--- config.mk ---
export PLATFORM = asap7
export DESIGN_NAME = fp_add_arbiter
export DESIGN_NICKNAME = d
export VERILOG_FILES = /design/src/rtl/fp_add_arbiter.sv
export SDC_FILE = /design/constraint.sdc
export NUM_CORES = 1
export LEC_CHECK = 0
export BUFFER_PORTS_ARGS = -buffer_cell BUFx2_ASAP7_75t_R
export CAP_MARGIN = 20
export CORE_AREA = 1 1 13 19.1
export CORNER = WC
export CTS_CLUSTER_DIAMETER = 20
export CTS_CLUSTER_SIZE = 12
export DETAILED_ROUTE_END_ITERATION = 16
export DIE_AREA = 0 0 14 20.1
export GPL_TIMING_DRIVEN = 0
export PLACE_DENSITY = 0.73
export SYNTH_ARGS = -nofsm -noshare
export SYNTH_HDL_FRONTEND = slang
export SYNTH_SLANG_ARGS = --single-unit
--- constraint.sdc ---
# times in ps, capacitances in fF
create_clock -name clk -period 1128 [get_ports clk]
set_input_delay 56.4 -clock clk [delete_from_list [all_inputs] [get_ports clk]]
set_output_delay 56.4 -clock clk [all_outputs]
set_load 2 [all_outputs]
--- src/rtl/fp_add_arbiter.sv ---
// fp_add_arbiter: round-robin arbiter sharing one multi-cycle FP adder between two requesters.
// Define FP_ADD_ARB_TIMEOUT_EN to enable the WAIT-state watchdog (TIMEOUT_CYCLES).
module fp_add_arbiter #(
  parameter int TIMEOUT_CYCLES = 64
) (
  input  logic        clk,
  input  logic        reset_n,
  input  logic        req0_valid,
  input  logic        req1_valid,
  input  logic [31:0] req0_a,
  input  logic [31:0] req0_b,
  input  logic [31:0] req1_a,
  input  logic [31:0] req1_b,
  output logic        req0_ready,
  output logic        req1_ready,
  output logic        rsp0_valid,
  output logic        rsp1_valid,
  output logic [31:0] rsp_data,
  output logic        add_input_valid,
  output logic [31:0] add_in_a,
  output logic [31:0] add_in_b,
  input  logic [31:0] add_data_out,
  input  logic        add_output_valid,
  output logic        busy,
  output logic        timeout_err
);
  typedef enum logic [1:0] {S_IDLE, S_ISSUE, S_WAIT} state_t;
  state_t      r_state, w_next;
  logic        r_last, r_id, r_rsp0, r_rsp1;
  logic [31:0] r_a, r_b, r_rsp_data;
  logic        w_g0, w_g1, w_done, w_to;
  // r_last = 1 means req1 was granted last, so req0 has priority on a tie
  assign w_g0 = (r_state == S_IDLE) && req0_valid && (!req1_valid || r_last);
  assign w_g1 = (r_state == S_IDLE) && req1_valid && !w_g0;
  assign w_done = (r_state == S_WAIT) && (add_output_valid || w_to);
  assign req0_ready = w_g0;
  assign req1_ready = w_g1;
  assign add_input_valid = (r_state == S_ISSUE);
  assign add_in_a = r_a;
  assign add_in_b = r_b;
  assign rsp0_valid = r_rsp0;
  assign rsp1_valid = r_rsp1;
  assign rsp_data = r_rsp_data;
  assign busy = (r_state != S_IDLE);
  always_comb begin
    w_next = r_state;
    case (r_state)
      S_IDLE:  w_next = (w_g0 || w_g1) ? S_ISSUE : S_IDLE;
      S_ISSUE: w_next = S_WAIT;
      S_WAIT:  w_next = w_done ? S_IDLE : S_WAIT;
      default: w_next = S_IDLE;
    endcase
  end
  always_ff @(posedge clk or negedge reset_n) begin
    if (!reset_n) begin
      r_state    <= S_IDLE;
      r_last     <= 1'b1;
      r_id       <= 1'b0;
      r_a        <= 32'h0;
      r_b        <= 32'h0;
      r_rsp_data <= 32'h0;
      r_rsp0     <= 1'b0;
      r_rsp1     <= 1'b0;
    end else begin
      r_state <= w_next;
      r_rsp0  <= w_done && !r_id;
      r_rsp1  <= w_done && r_id;
      if (w_g0 || w_g1) begin
        r_a    <= w_g1 ? req1_a : req0_a;
        r_b    <= w_g1 ? req1_b : req0_b;
        r_id   <= w_g1;
        r_last <= w_g1;
      end
      if (w_done) r_rsp_data <= add_output_valid ? add_data_out : 32'h7FC00000;
    end
  end
`ifdef FP_ADD_ARB_TIMEOUT_EN
  localparam int CW = $clog2(TIMEOUT_CYCLES) + 1;
  logic [CW-1:0] r_cnt;
  logic          r_to;
  assign w_to = (r_state == S_WAIT) && !add_output_valid && (r_cnt == CW'(TIMEOUT_CYCLES - 1));
  assign timeout_err = r_to;
  always_ff @(posedge clk or negedge reset_n) begin
    if (!reset_n) begin
      r_cnt <= '0;
      r_to  <= 1'b0;
    end else begin
      r_cnt <= (r_state == S_WAIT) ? r_cnt + CW'(1) : '0;
      r_to  <= w_to;
    end
  end
`else
  logic w_unused;
  assign w_unused = |TIMEOUT_CYCLES;
  assign w_to = 1'b0;
  assign timeout_err = 1'b0;
`endif
endmodule

# Yosys cells after proc, flatten, opt, wreduce, memory -nomap -nowiden
# Cells that the tools add are included.
# word_totals
output_inout_bits	103
inputBits	165
word_cells	30
register_bits	102
# op_classes
n_reduce_logical	14
n_mux	6
eq_ne	2
# ops
cell	n
$mux W32	3
$logic_and A1 B1 Y1	7
$pmux W2 S3	1
$logic_not A1 Y1	3
$eq A2 B1 Y1 const B	1
$eq A2 B2 Y1 const B	1
$logic_not A2 Y1	1
$logic_or A1 B1 Y1	2
$mux W2	1
$reduce_bool A2 Y1	1
$mux W1	1

# Depth between registers and ports, before layout
# Gate-level depths: netlist (run 1).
# logic_depth
ltp_word	8
depth_mapped	8
depth_no_buf	5

# Least setup slack after synthesis (run 1)
# Ideal clock, no wire load.
# synth_timing
kind	register -> register
from	register r_state[0]
to	register r_b[13], in the netlist add_in_b[13]
period_less_slack_ps	368.7
setup_ps	34.3
path_stages_with_launch	7
t_required_ps	1093.7
path_buffers	3
arrival_ps	334.4
setup_slack_ps	759.3
cell_sequence	DFFASRHQNx1 -> BUFx6f -> NAND3x1 -> BUFx3 -> BUFx2 -> AO211x2 -> AO22x2
# synth_via
elab_chain_cells	6
elab_cells_between_ends	8
cone_classes	mux (1); reduce/logical (7)
# synth_lines
item	line	source
from (decl)	28	state_t r_state, w_next;
from (signal assigned)	65	r_state <= w_next;
$logic_not A2 Y1 (*)	33, 34	
$logic_and A1 B1 Y1 (2 in a row)	33	assign w_g0 = (r_state == S_IDLE) && req0_valid && (!req1_valid || r_last);
$logic_not A1 Y1	34	assign w_g1 = (r_state == S_IDLE) && req1_valid && !w_g0;
$logic_and A1 B1 Y1	34	
$mux W32 or $logic_or A1 B1 Y1 (tied branches)	70, 68	
to (signal assigned)	70	r_b <= w_g1 ? req1_b : req0_b;
to (decl)	30	logic [31:0] r_a, r_b, r_rsp_data;
# Mark *: on every way between the ends. The rest lies on a longest branch, timed or not.
# A chain may end at the register's enable or synchronous reset.

# Worst setup path in the final report (run 1)
# layout_timing
from	register r_last
to	output port req0_ready
# layout_via
elab_chain_cells	2
# layout_lines
item	line	source
from (decl)	29	logic r_last, r_id, r_rsp0, r_rsp1;
from (signal assigned)	72	r_last <= w_g1;
$logic_or A1 B1 Y1	33	
$logic_and A1 B1 Y1	33	
to (decl)	14	output logic req0_ready,
# Every way passes these cells.

==> run summary, run 1 <==
The run finished with clean final reports. Max-cap violations in this run came to 0. Dividing the final minimum period by the clock period gives 47.2%.

The tools report the count of endpoints failing setup in the final report as 0. The final weighted congestion of routability-driven global placement was 0.593; the mean post-synth cell area was 0.173 sq um. The top cell type's share of synthesized area was 41.0%; the total DRC errors in the routed layout was 0. Along the worst path, the maximum fanout reaches 10.

The total length of routed wires is 2420 um. In this run the horizontal extent of the chip is 14 um. The root buffer cell was BUFx4_ASAP7_75t_R. For the count of boundary I/O pins, the log shows 268.

Sorting the synthesized cells by area gives the leading types as DFFASRHQNx1_ASAP7_75t_R, AO211x2_ASAP7_75t_R, OA31x2_ASAP7_75t_R, AO22x2_ASAP7_75t_R, INVx1_ASAP7_75t_R. The total number of yosys warnings came out at 1. The run gives 6.51 ps as the final worst clock skew.

The number of hold buffers added after CTS is 9. Using the TritonRoute via totals, the vias-per-cell ratio works out to 6.45. The first global-routing pass estimated 3670 um of wire. In this run the deepest clock path goes through 2 buffers. Once the clock tree was built, the resizer swapped 0 gates to a different size. Row generation in the floorplan step produced 66 rows. By startpoint and endpoint, the worst setup path is classified as flop to output port. After routing, the total negative slack on setup checks comes to 0 ps.

The worst path needs 532 ps of the cycle, external delays included. At the later pin of the worst-skew pair, clock insertion delay measures 96 ps. At the pin with the least slew margin, the transition time is 99.5 ps.

The tools report the number of antenna-violating nets in the routed design as 0. Yosys instantiated no cell more often than INVx1_ASAP7_75t_R. Global routing consumed, over all layers together, 10.3% of the routing resources. For the final instance area, the log shows 126 sq um. In the final layout, the multi-input gates occupy 45.7 sq um. The area of the die is 281 sq um, and the power per unit of standard cell area is 4000 nW/um^2.

After floorplanning, the core was sized to cover 213 sq um. Post-detailed-placement half-perimeter wirelength: 1930 um. Setup repair after global routing left no endpoint under its margin. For the total count of max-transition violations in the final report, the log shows 0. The post-synthesis instance area was 94.4 sq um; the initial core utilization was 44.4%.

The tools report the number of optimization iterations in the first detailed-route pass as 4. Worst hold path class: primary input to flop. Overall power consumption after layout is estimated at 0.505 mW. Of all flip-flops after synthesis, the portion carrying an async set or reset was 100%.

In the synthesized netlist, the number of instances is 545. TritonCTS built the clock tree. Of the cells placed in the final design, the portion with a size suffix greater than 1 is 58.0%. The hold violation total from the final report was 0.

Counting the fill cells in the layout gives 1081. Static timing analysis puts the maximum clock frequency at 1880 MHz. STA puts the critical path data arrival time at 476 ps. After detailed routing, the average wire length per cell comes to 2.23 um. The net count of the finished layout is 1114. The relative max-transition margin was 68.9%.

The area growth from synthesis to layout is 33.6%. The netlist uses 25 different library cells. TritonCTS created 9 clock buffers. The tools report the vias after detailed routing as 6990. In this run, synthesis produced a sequential element count of 102.

Of the synthesized area, sequential elements account for 41.0%. The post-CTS setup-driven buffer insertion count was 0; the die span in y was 20.1 um. The commonest cells after synthesis are INVx1_ASAP7_75t_R, DFFASRHQNx1_ASAP7_75t_R, AO211x2_ASAP7_75t_R, OA31x2_ASAP7_75t_R, BUFx2_ASAP7_75t_R. In this run the tool buffered the top-level ports with 266 buffer cells. Summed over all cells, the static leakage comes to 1090 nW. The total overflow left after global routing is 0. The tools report the sink count of the clock tree as 102. The worst setup path is launched from a flop. The register clock-pin slew on the reported worst setup and hold paths is 42 ps.

The logs give 3 for the maximum level of the CTS H-tree and 123 sq um for the cell area after placement. The number of antenna diodes was 0; the maximum VDD drop was 1150 uV. Entering global routing, the biggest net connects 50 pins. The most used flip-flop cell after synthesis is DFFASRHQNx1_ASAP7_75t_R. For the worst setup path, the data required time is 1072 ps. The number of design-rule violations left by the first detailed-router iteration was 115. Cell type with the largest total area after synthesis: DFFASRHQNx1_ASAP7_75t_R. The number of global-route vias before repair is 6962. Registers take 38.7 sq um. The critical path capture point type was an output port.
## final cells by class
class / count / share of cell area (%)
repair buffers: 292 / 17.5
plain buffers: 63 / 4.18
clock inverters: 3 / 0.196
well taps: 132 / 3.05
multi-input cells: 271 / 36.2
tie cells: 103 / 3.57
inverters: 107 / 3.72
clock buffers: 11 / 0.947
flip-flops and latches: 102 / 30.6
## sequential cells by signal (all words and copies together) (netlist names)
register    flops
rsp_data       32
r_id            1
rsp0_valid      1
rsp1_valid      1
add_in_b       32
r_state         2
r_last          1
add_in_a       32
## kinds of logic (layout without fill, tap and decap cells)
family / Yosys count / count (layout) / share of synthesized area (%)
AOI/OAI and AO/OA: 228 / 228 / 43.8
buffers and inverters: 170 / 476 / 10.6
DFF: 102 / 102 / 41.0
and+or+nand+nor: 43 / 43 / 4.62
other: 2 / 103 / 0.0926
## power breakdown
part / internal (mW) / switching (mW) / leakage (nW)
Clock: 0.0159 / 0.0261 / 23.9
Sequential: 0.147 / 0.0130 / 246
Combinational: 0.148 / 0.154 / 820
Total: 0.311 / 0.193 / 1090
## critical path, stage by stage, from the launching register on
cell                     delay, ps
DFFASRHQNx1_ASAP7_75t_R        106
AND2x2_ASAP7_75t_R              40
BUFx3_ASAP7_75t_R               45
BUFx2_ASAP7_75t_R               73
NOR2x1_ASAP7_75t_R              40
AND2x2_ASAP7_75t_R              39
BUFx2_ASAP7_75t_R               32
## cell usage in the layout, fill, tap and decap left out, drive strengths merged
master	n
AND2	4
AOI21	2
AO211	64
OR2	1
TIEHI	102
DFFASRHQN	102
AND3	1
INV	110
OR3	1
BUF	366
OAI21	1
TIELO	1
AND4	32
AO21	32
OA31	64
NAND3	1
AOI22	1
AO22	64
NOR2	3
## worst paths after layout
check                               end  depth (start not counted)  slack (ps)        startpoint
max reg2reg                add_in_a[30]                          5         711        r_state[1]
max in group asynchronous        r_last                          3        1056           reset_n
min                        rsp_data[16]                          3           8  add_data_out[16]
min in group asynchronous   add_in_b[0]                          3           8           reset_n
min reg2reg                  rsp1_valid                          1          79              r_id
max                          req0_ready                          6         596            r_last
## through the flow
step	worst slack (ps)	utilization [%]	hold WS (ps)	std cells
2_1_floorplan	759	-	13.6	646
3_3_place_gp	652	57.4	83.7	1044
3_5_place_dp	707	57.8	59.8	1046
4_1_cts	589	58.8	0.447	1069
5_1_grt	569	59.3	0.191	1084
6_report	596	59.3	7.68	1084
## routing by layer
metal / wire, um / global-route usage (%)
M7: 0 / 0
M6: 0 / 0
M5: 195 / 5.52
M4: 282 / 4.53
M3: 1160 / 20.9
M2: 776 / 19.8
Note: power is estimated with default switching activity, not from simulation.
==> run 2, diff against run 1 <==
--- a/config.mk
+++ b/config.mk
@@ -5,14 +5,15 @@
 export SDC_FILE = /design/constraint.sdc
 export NUM_CORES = 1
 export LEC_CHECK = 0
+export ABC_AREA = 1
 export BUFFER_PORTS_ARGS = -buffer_cell BUFx2_ASAP7_75t_R
 export CAP_MARGIN = 20
-export CORE_AREA = 1 1 13 19.1
+export CORE_AREA = 1 1 12.8 18.8
 export CORNER = WC
 export CTS_CLUSTER_DIAMETER = 20
 export CTS_CLUSTER_SIZE = 12
 export DETAILED_ROUTE_END_ITERATION = 16
-export DIE_AREA = 0 0 14 20.1
+export DIE_AREA = 0 0 13.8 19.8
 export GPL_TIMING_DRIVEN = 0
 export PLACE_DENSITY = 0.73
 export SYNTH_ARGS = -nofsm -noshare
==> constraint.sdc (replaced) <==
# times in ps, capacitances in fF
create_clock -name clk -period 510 [get_ports clk]
set_input_delay 25.5 -clock clk [delete_from_list [all_inputs] [get_ports clk]]
set_output_delay 25.5 -clock clk [all_outputs]
set_load 2 [all_outputs]
==> run 2 against run 1 <==
  * Combinational power rose to 2.5 times the previous value
  * Non-clock buffer count rose by 236
  * Power rose by 150%
  * Global-route usage rose by 0.66 points
  * Count of clock-buffer cells in the layout rose by 1
  * Critical endpoint is now add_in_b[19]
  * Via count rose by 18%
  * Worst hold slack got worse by 4.4 ps
  * Die area fell by 2.9%
==> run summary, run 2 <==
The run finished with clean final reports. The gate count after technology mapping was 716 (was 545); the final worst clock skew was 7.86 ps (was 6.51 ps). The M2 track utilization from global routing came out at 21.3% (was 19.8%). Setup repair after global routing left no endpoint under its margin. The number of cells traversed by the worst hold path is 6 (was 3).

Commonest cells after routing, fill and taps aside: BUFx2_ASAP7_75t_R, NAND2x1_ASAP7_75t_R, INVx1_ASAP7_75t_R (was BUFx2_ASAP7_75t_R, INVx1_ASAP7_75t_R, DFFASRHQNx1_ASAP7_75t_R, TIEHIx1_ASAP7_75t_R). The run gives 20 (was 25) as the number of library cell types mapped by synthesis. The worst-path maximum fanout came out at 10 (unchanged). The slack of the worst reg-to-reg path is 81 ps (was 711 ps), and the top cell type's share of synthesized area is 42.1% (was 41.0%).

The run gives 3 (unchanged) as the maximum level of the CTS H-tree. The critical path arrival was 499 ps (was 476 ps); the initial core utilization was 44.4% (about the same). The most used routing layer was M3 (unchanged). The post-detailed-placement half-perimeter wirelength was 1750 um (was 1930 um). The post-CTS setup-driven buffer insertion count is 0 (unchanged), and the sum of negative setup slack is 0 ps (unchanged). Cell type with the largest total area after synthesis: DFFASRHQNx1_ASAP7_75t_R (unchanged).

The final critical path time including I/O delays and setup is 429 ps. The total count of max-transition violations in the final report was 0 (unchanged). TritonCTS built the clock tree. The first-pass GRT wire length was 3880 um (was 3670 um). The tools report the number of optimization iterations in the first detailed-route pass as 5 (was 4). The total length of routed M4 wires is 285 um (was 282 um). Root buffer cell: BUFx4_ASAP7_75t_R (unchanged).

The run gives 41.8 sq um (was 45.7 sq um) as the area of the multi-input gates. The type of the worst setup path is flop to flop (was flop to output port). The area growth from synthesis to final layout was 55.2% (was 33.6%); the share of final-layout standard cells stronger than drive strength 1 was 44.4% (was 58.0%). Most common cell after layout, fill and taps aside: BUFx2_ASAP7_75t_R (unchanged).

The register clock-pin slew on the reported worst setup and hold paths works out to 46 ps (was 42 ps). The die span in y was 19.8 um (was 20.1 um); the area occupied by registers was 38.7 sq um (unchanged). Clock latency reported for the late side of the worst-skew pair: 98 ps (was 96 ps).

The logs give 23.8% (was 20.9%) for the global-route track usage on M3 and 207 sq um (was 213 sq um) for the placeable core region. The tools report the kind of start point of the critical path as a flop (unchanged). Vias per cell: 5.48 (was 6.45). Final weighted congestion of routability-driven global placement: 0.567 (was 0.593).

The count of endpoints failing setup in the final report came out at 0 (unchanged). The number of antenna-violating nets in the routed design came out at 0 (unchanged). Share of async-settable or async-resettable flops after synthesis: 100% (unchanged). The worst hold path class is primary input to flop (unchanged).

For the count of boundary I/O pins, the log shows 268 (unchanged). The most used flip-flop cell after synthesis is DFFASRHQNx1_ASAP7_75t_R (unchanged). For the area of the die, the log shows 273 sq um (was 281 sq um).

The reg-to-reg critical path endpoint is add_in_b[19] (was add_in_a[30]). For the worst slack after detailed placement, the log shows 123 ps (was 707 ps). Relative max-transition margin: 56.5% (was 68.9%).

The number of global-route vias before repair was 8105 (was 6962). The overall power came out at 1.25 mW (was 0.505 mW). Total DRC errors in the routed layout: 0 (unchanged). The post-synthesis sequential element count came out at 102 (unchanged). The total length of routed wires is 2480 um (was 2420 um), and the number of antenna diodes is 0 (unchanged).

The leading cell type by number of instances after synthesis is NAND2x1_ASAP7_75t_R (was INVx1_ASAP7_75t_R). The tools report the maximum number of pins on one net before global-route repair as 43 (was 50). Synth cell count leaders: NAND2x1_ASAP7_75t_R, INVx1_ASAP7_75t_R, DFFASRHQNx1_ASAP7_75t_R, OAI21x1_ASAP7_75t_R, NOR3x1_ASAP7_75t_R (was INVx1_ASAP7_75t_R, DFFASRHQNx1_ASAP7_75t_R, AO211x2_ASAP7_75t_R, OA31x2_ASAP7_75t_R, BUFx2_ASAP7_75t_R). The tools report the post-synthesis instance area as 91.8 sq um (was 94.4 sq um). The hold path startpoint is req0_a[8] (was add_data_out[16]). The tools report the destination of the worst hold path as add_in_a[8] (was rsp_data[16]). Final routed wire length divided by cell count: 1.64 um (was 2.23 um).

The run gives 8283 (was 6990) as the vias after detailed routing. The number of nets in the layout is 1541 (was 1114). The tools report the fmax as 2330 MHz.

The critical path capture point type was a flop (was an output port). The required time reported for the critical path endpoint came out at 580 ps (was 1072 ps). The number of max-cap violations is 0 (unchanged), and the standard-cell row count is 65 (was 66).

The M4 track utilization from global routing came out at 3.83% (was 4.53%). The logs give 81.1 ps (was 596 ps) for the final worst setup slack and 1260 um (was 1160 um) for the detailed-routed wire length on M3. Power per unit of standard cell area: 8780 nW/um^2 (was 4000 nW/um^2). Hold violation total from the final report: 0 (unchanged). The total number of yosys warnings is 1 (unchanged), and the mean post-synth cell area is 0.128 sq um (was 0.173 sq um). The die width came out at 13.8 um (was 14 um). The number of input and output port buffers inserted is 266 (unchanged), and the slew of the pin with the lowest slew margin is 139 ps (was 99.5 ps).

The worst-case reg-to-reg path depth was 7 (was 5). The clock buffer count from CTS is 9 (unchanged). The tools report the maximum buffer depth of the clock tree as 2 (unchanged).

Filler cell count in the final layout: 1016 (was 1081). The total global-route track usage is 11.0% (was 10.3%), and the final period utilization is 84.1%. Main area contributors after synthesis: DFFASRHQNx1_ASAP7_75t_R, NAND2x1_ASAP7_75t_R, NOR3x1_ASAP7_75t_R, OAI21x1_ASAP7_75t_R, INVx1_ASAP7_75t_R (was DFFASRHQNx1_ASAP7_75t_R, AO211x2_ASAP7_75t_R, OA31x2_ASAP7_75t_R, AO22x2_ASAP7_75t_R, INVx1_ASAP7_75t_R).

Startpoint of the lowest-slack register-to-register path: r_state[0] (was r_state[1]). Total of cells resized after clock tree synthesis: 0 (unchanged). For the sink count of the clock tree, the log shows 102 (unchanged). The tools report the M2 wire length as 775 um (was 776 um). For the maximum VDD drop, the log shows 2400 uV (was 1150 uV). The number of design-rule violations left by the first detailed-router iteration is 199 (was 115), and the post-synthesis sequential area ratio is 42.1% (was 41.0%).

The tools report the static leakage power as 1320 nW (was 1090 nW). The tools report the aggregate global routing overflow as 0 (unchanged).
[run 2: metrics by stage]
stage / utilization (%) / instances / instance area, sq um / hold WS [ps]
after detailed placement: 58.2 / 1215 / 120 / 39.2
final: 68.9 / 1511 / 142 / 3.26
after global routing: 68.9 / 1511 / 142 / 0.0566
after CTS: 67.8 / 1480 / 140 / -42.4
after floorplan: - / 817 / 96.2 / -17.3
after global placement: 57.8 / 1213 / 119 / 61.8
[run 2: how the worst max path moves through the flow]
stage / start / end / slack, ps
finish: r_state[0] / add_in_b[19] / 81
global route: r_state[0] / add_in_b[19] / 71
CTS: r_state[0] / add_in_b[11] / 90
detailed placement: r_state[0] / add_in_b[10] / 123
global placement: reset_n / r_last / 54
floorplan: r_state[0] / add_in_a[0] / 155
[run 2: layout make-up]
type	count	area share, %
timing repair buffer	548	28.5
inverter	169	5.21
sequential	102	27.2
tap	130	2.66
clock buffer	12	1.05
tie	103	3.16
buffer	43	2.68
multi-input combinational	400	29.3
clock inverter	4	0.225
[run 2: repair_timing]
| action | in CTS | in global routing |
|---|---|---|
| hold endpoints to repair | 199 | 21 |
| hold buffers | 249 | 31 |
| endpoints found under the setup margin | 0 | 0 |
[run 2: cells by family after synthesis]
| logic type | Yosys count | synth area share [%] |
|---|---|---|
| buffers and inverters | 212 | 12.3 |
| flip-flops | 102 | 42.1 |
| other | 2 | 0.0953 |
| AND/OR/NAND/NOR | 297 | 33.5 |
| AO/OA/AOI/OAI | 103 | 12.0 |
[run 2: where the power goes]
part / leakage [nW] / switching, mW / internal, mW
Clock: 31.6 / 0.0624 / 0.0460
Sequential: 248 / 0.0412 / 0.330
Combinational: 1040 / 0.425 / 0.344
[run 2: critical path, cell delays in order (launching register included)]
cell and delay (ps):
DFFASRHQNx1_ASAP7_75t_R 119, AND2x4_ASAP7_75t_R 49, NAND2x2_ASAP7_75t_R 20, BUFx4f_ASAP7_75t_R 44, BUFx3_ASAP7_75t_R 65, NOR3x1_ASAP7_75t_R 36
OAI21x1_ASAP7_75t_R 26, BUFx2_ASAP7_75t_R 31
[run 2: routing by layer]
layer | part of all wire, % | up-vias
M5 | 6.6 | 0
M4 | 11 | 167
M3 | 51 | 573
M7 | 0 | -
M6 | 0 | 0
M2 | 31 | 4221
M1 | - | 3322
==> run 3, diff against run 2 <==
--- a/config.mk
+++ b/config.mk
@@ -5,15 +5,15 @@
 export SDC_FILE = /design/constraint.sdc
 export NUM_CORES = 1
 export LEC_CHECK = 0
-export ABC_AREA = 1
+export ABC_AREA = 0
 export BUFFER_PORTS_ARGS = -buffer_cell BUFx2_ASAP7_75t_R
 export CAP_MARGIN = 20
-export CORE_AREA = 1 1 12.8 18.8
+export CORE_AREA = 1 1 13 19.1
 export CORNER = WC
 export CTS_CLUSTER_DIAMETER = 20
 export CTS_CLUSTER_SIZE = 12
 export DETAILED_ROUTE_END_ITERATION = 16
-export DIE_AREA = 0 0 13.8 19.8
+export DIE_AREA = 0 0 14 20.1
 export GPL_TIMING_DRIVEN = 0
 export PLACE_DENSITY = 0.73
 export SYNTH_ARGS = -nofsm -noshare
==> constraint.sdc (replaced) <==
# times in ps, capacitances in fF
create_clock -name clk -period 400 [get_ports clk]
set_input_delay 20 -clock clk [delete_from_list [all_inputs] [get_ports clk]]
set_output_delay 20 -clock clk [all_outputs]
set_load 2 [all_outputs]
==> run 3 against run 2 <==
  * Clock skew shrank 0.21 ps
  * Sequential power grew 22%
  * Flip-flop and latch count is the same
  * Worst hold slack gained 4.2 ps
  * Via count grew 3.1%
  * Setup slack lost 72 ps
  * Die area grew 3.0%
  * Final cell count shrank 11%
  * Critical endpoint is now add_in_b[26]
  * Largest cell class unchanged
  * Largest power group unchanged
==> run summary, run 3 (synthesized netlist as in run 1, its figures left out) <==
The number of antenna-violating nets in the routed design came out at 0 (unchanged). The hold path startpoint was req0_a[21] (was req0_a[8]). The tools report the vias after detailed routing as 8540 (was 8283). The tools report the destination of the worst hold path as add_in_a[21] (was add_in_a[8]).

The total length of routed wires was 2880 um (was 2480 um); the number of input and output port buffers inserted was 266 (unchanged). The fmax came out at 2560 MHz (was 2330 MHz). The post-detailed-placement half-perimeter wirelength came out at 1930 um (was 1750 um).

The tools report the kind of start point of the critical path as a flop (unchanged). The standard-cell row count was 66 (was 65). For the total global-route track usage, the log shows 11.6% (was 11.0%). The slew of the pin with the lowest slew margin is 100 ps (was 139 ps), and the number of max-cap violations is 0 (unchanged). The tools report the reg-to-reg critical path endpoint as add_in_b[26] (was add_in_b[19]). The run gives 0 ps (unchanged) as the sum of negative setup slack. The overall power is 1.51 mW (was 1.25 mW).

The maximum level of the CTS H-tree is 3 (unchanged), and the number of design-rule violations left by the first detailed-router iteration is 151 (was 199). The maximum number of pins on one net before global-route repair is 50 (was 43), and the final worst clock skew is 7.65 ps (was 7.86 ps). Number of optimization iterations in the first detailed-route pass: 4 (was 5).

The die span in y is 20.1 um (was 19.8 um). The startpoint of the lowest-slack register-to-register path is r_state[1] (was r_state[0]). The slack of the worst reg-to-reg path came out at 9 ps (was 81 ps). The run finished with clean final reports. Commonest cells after routing, fill and taps aside: BUFx2_ASAP7_75t_R, INVx1_ASAP7_75t_R, DFFASRHQNx1_ASAP7_75t_R, TIEHIx1_ASAP7_75t_R (was BUFx2_ASAP7_75t_R, NAND2x1_ASAP7_75t_R, INVx1_ASAP7_75t_R).

Share of final-layout standard cells stronger than drive strength 1: 67.2% (was 44.4%). The worst hold path class was primary input to flop (unchanged). The final routed wire length divided by cell count was 2.14 um (was 1.64 um). The register clock-pin slew on the reported worst setup and hold paths was 42 ps (was 46 ps). The root buffer cell was BUFx4_ASAP7_75t_R (unchanged). Area of the die: 281 sq um (was 273 sq um). The type of the worst setup path is flop to flop (unchanged).

The area growth from synthesis to final layout was 54.9% (was 55.2%). The worst-case reg-to-reg path depth was 7 (unchanged); the initial core utilization was 44.4% (about the same). The die width works out to 14 um (was 13.8 um). The critical path capture point type was a flop (unchanged). For the first-pass GRT wire length, the log shows 4140 um (was 3880 um).

For the count of endpoints failing setup in the final report, the log shows 0 (unchanged). The tools report the final cell count without fillers as 1350 (was 1511). For the aggregate global routing overflow, the log shows 0 (unchanged). The final period utilization was 97.6% (was 84.1%); the final weighted congestion of routability-driven global placement was 0.593 (was 0.567). The vias per cell works out to 6.33 (was 5.48). The run gives 1046 (was 1215) as the total instance count after detailed placement. The power per unit of standard cell area is 10300 nW/um^2 (was 8780 nW/um^2).

The sink count of the clock tree was 102 (unchanged). The tools report the maximum buffer depth of the clock tree as 2 (unchanged). The number of cells traversed by the worst hold path came out at 4 (was 6). The tools report the required time reported for the critical path endpoint as 467 ps (was 580 ps).

The number of antenna diodes is 0 (unchanged). The tools report the total count of max-transition violations in the final report as 0 (unchanged). The most common cell after layout, fill and taps aside is BUFx2_ASAP7_75t_R (unchanged). The worst-path maximum fanout was 10 (unchanged).

The run gives 0 (unchanged) as the hold violation total from the final report. The tools report the static leakage power as 1360 nW (was 1320 nW). Setup repair after global routing could not meet its margin everywhere. TritonCTS built the clock tree. The logs give 68.7% (was 56.5%) for the relative max-transition margin and 268 (unchanged) for the count of boundary I/O pins.

The run gives 0 (unchanged) as the total DRC errors in the routed layout. The run gives 458 ps (was 499 ps) as the critical path arrival. For the filler cell count in the final layout, the log shows 918 (was 1016). The clock buffer count from CTS came out at 9 (unchanged). The number of global-route vias before repair is 8065 (was 8105), and the area of the multi-input gates is 45.8 sq um (was 41.8 sq um).

The placeable core region was 213 sq um (was 207 sq um). The run gives 1380 (was 1541) as the number of nets in the layout. The clock latency reported for the late side of the worst-skew pair was 97 ps (was 98 ps).

The final critical path time including I/O delays and setup was 391 ps (was 429 ps). The run gives 3420 uV (was 2400 uV) as the maximum VDD drop. The area occupied by registers came out at 38.7 sq um (unchanged).
run 3: layer usage:
layer  GRT usage [%]  wire length, um  up-vias
M4              4.31              337      159
M6                 0                0        0
M7                 0                0        -
M5              4.94              149        0
M2              21.9              871     4524
M1                 -                -     3189
M3              25.2             1530      668
run 3: final cells by class:
cell class              count  area share, %
plain buffers              62           3.84
clock buffers              11          0.818
clock inverters             3          0.170
inverters                 107           3.21
multi-input cells         271           31.3
flip-flops and latches    102           26.4
well taps                 132           2.63
tie cells                 103           3.08
repair buffers            559           28.5
run 3: power breakdown:
part | internal, mW | switching, mW | leakage (nW)
clock | 0.0449 | 0.0745 | 23.9
sequential | 0.415 | 0.0373 | 246
combinational | 0.470 | 0.467 | 1090
run 3: worst max-delay path, cell delays in order (launching register included):
cell,delay [ps]
DFFASRHQNx1_ASAP7_75t_R,121
AND2x4_ASAP7_75t_R,46
OAI21x1_ASAP7_75t_R,25
INVx2_ASAP7_75t_R,18
BUFx6f_ASAP7_75t_R,36
BUFx6f_ASAP7_75t_R,35
OA31x2_ASAP7_75t_R,42
AO22x2_ASAP7_75t_R,32
run 3: timing repair:
item,4_1_cts,5_1_grt
cloned,0,0
setup buffers,5,7
pin swaps,2,2
resized for setup,11,11
setup endpoints to repair,52,52
hold endpoints to repair,199,54
hold buffers,214,65
run 3: worst max path at each step:
stage | start | endpoint | slack (ps)
2_1_floorplan | r_state[0] | add_in_b[13] | 31
3_3_place_gp | reset_n | r_last | -40
3_5_place_dp | r_state[1] | add_in_b[15] | -12
4_1_cts | r_state[1] | add_in_b[28] | 2
5_1_grt | r_state[1] | req1_ready | -3
6_report | r_state[1] | add_in_b[26] | 9
run 3: per-stage QoR:
step           worst slack [ps]  utilization [%]  hold WS [ps]  area (sq um)
4_1_cts                    1.69             66.2         -23.6           141
2_1_floorplan              31.3                -         -22.8          98.8
6_report                   9.47             68.8          7.44           146
3_5_place_dp              -12.1             57.8          23.4           123
3_3_place_gp              -39.9             57.4          76.2           122
5_1_grt                   -2.89             68.8        -0.806           146
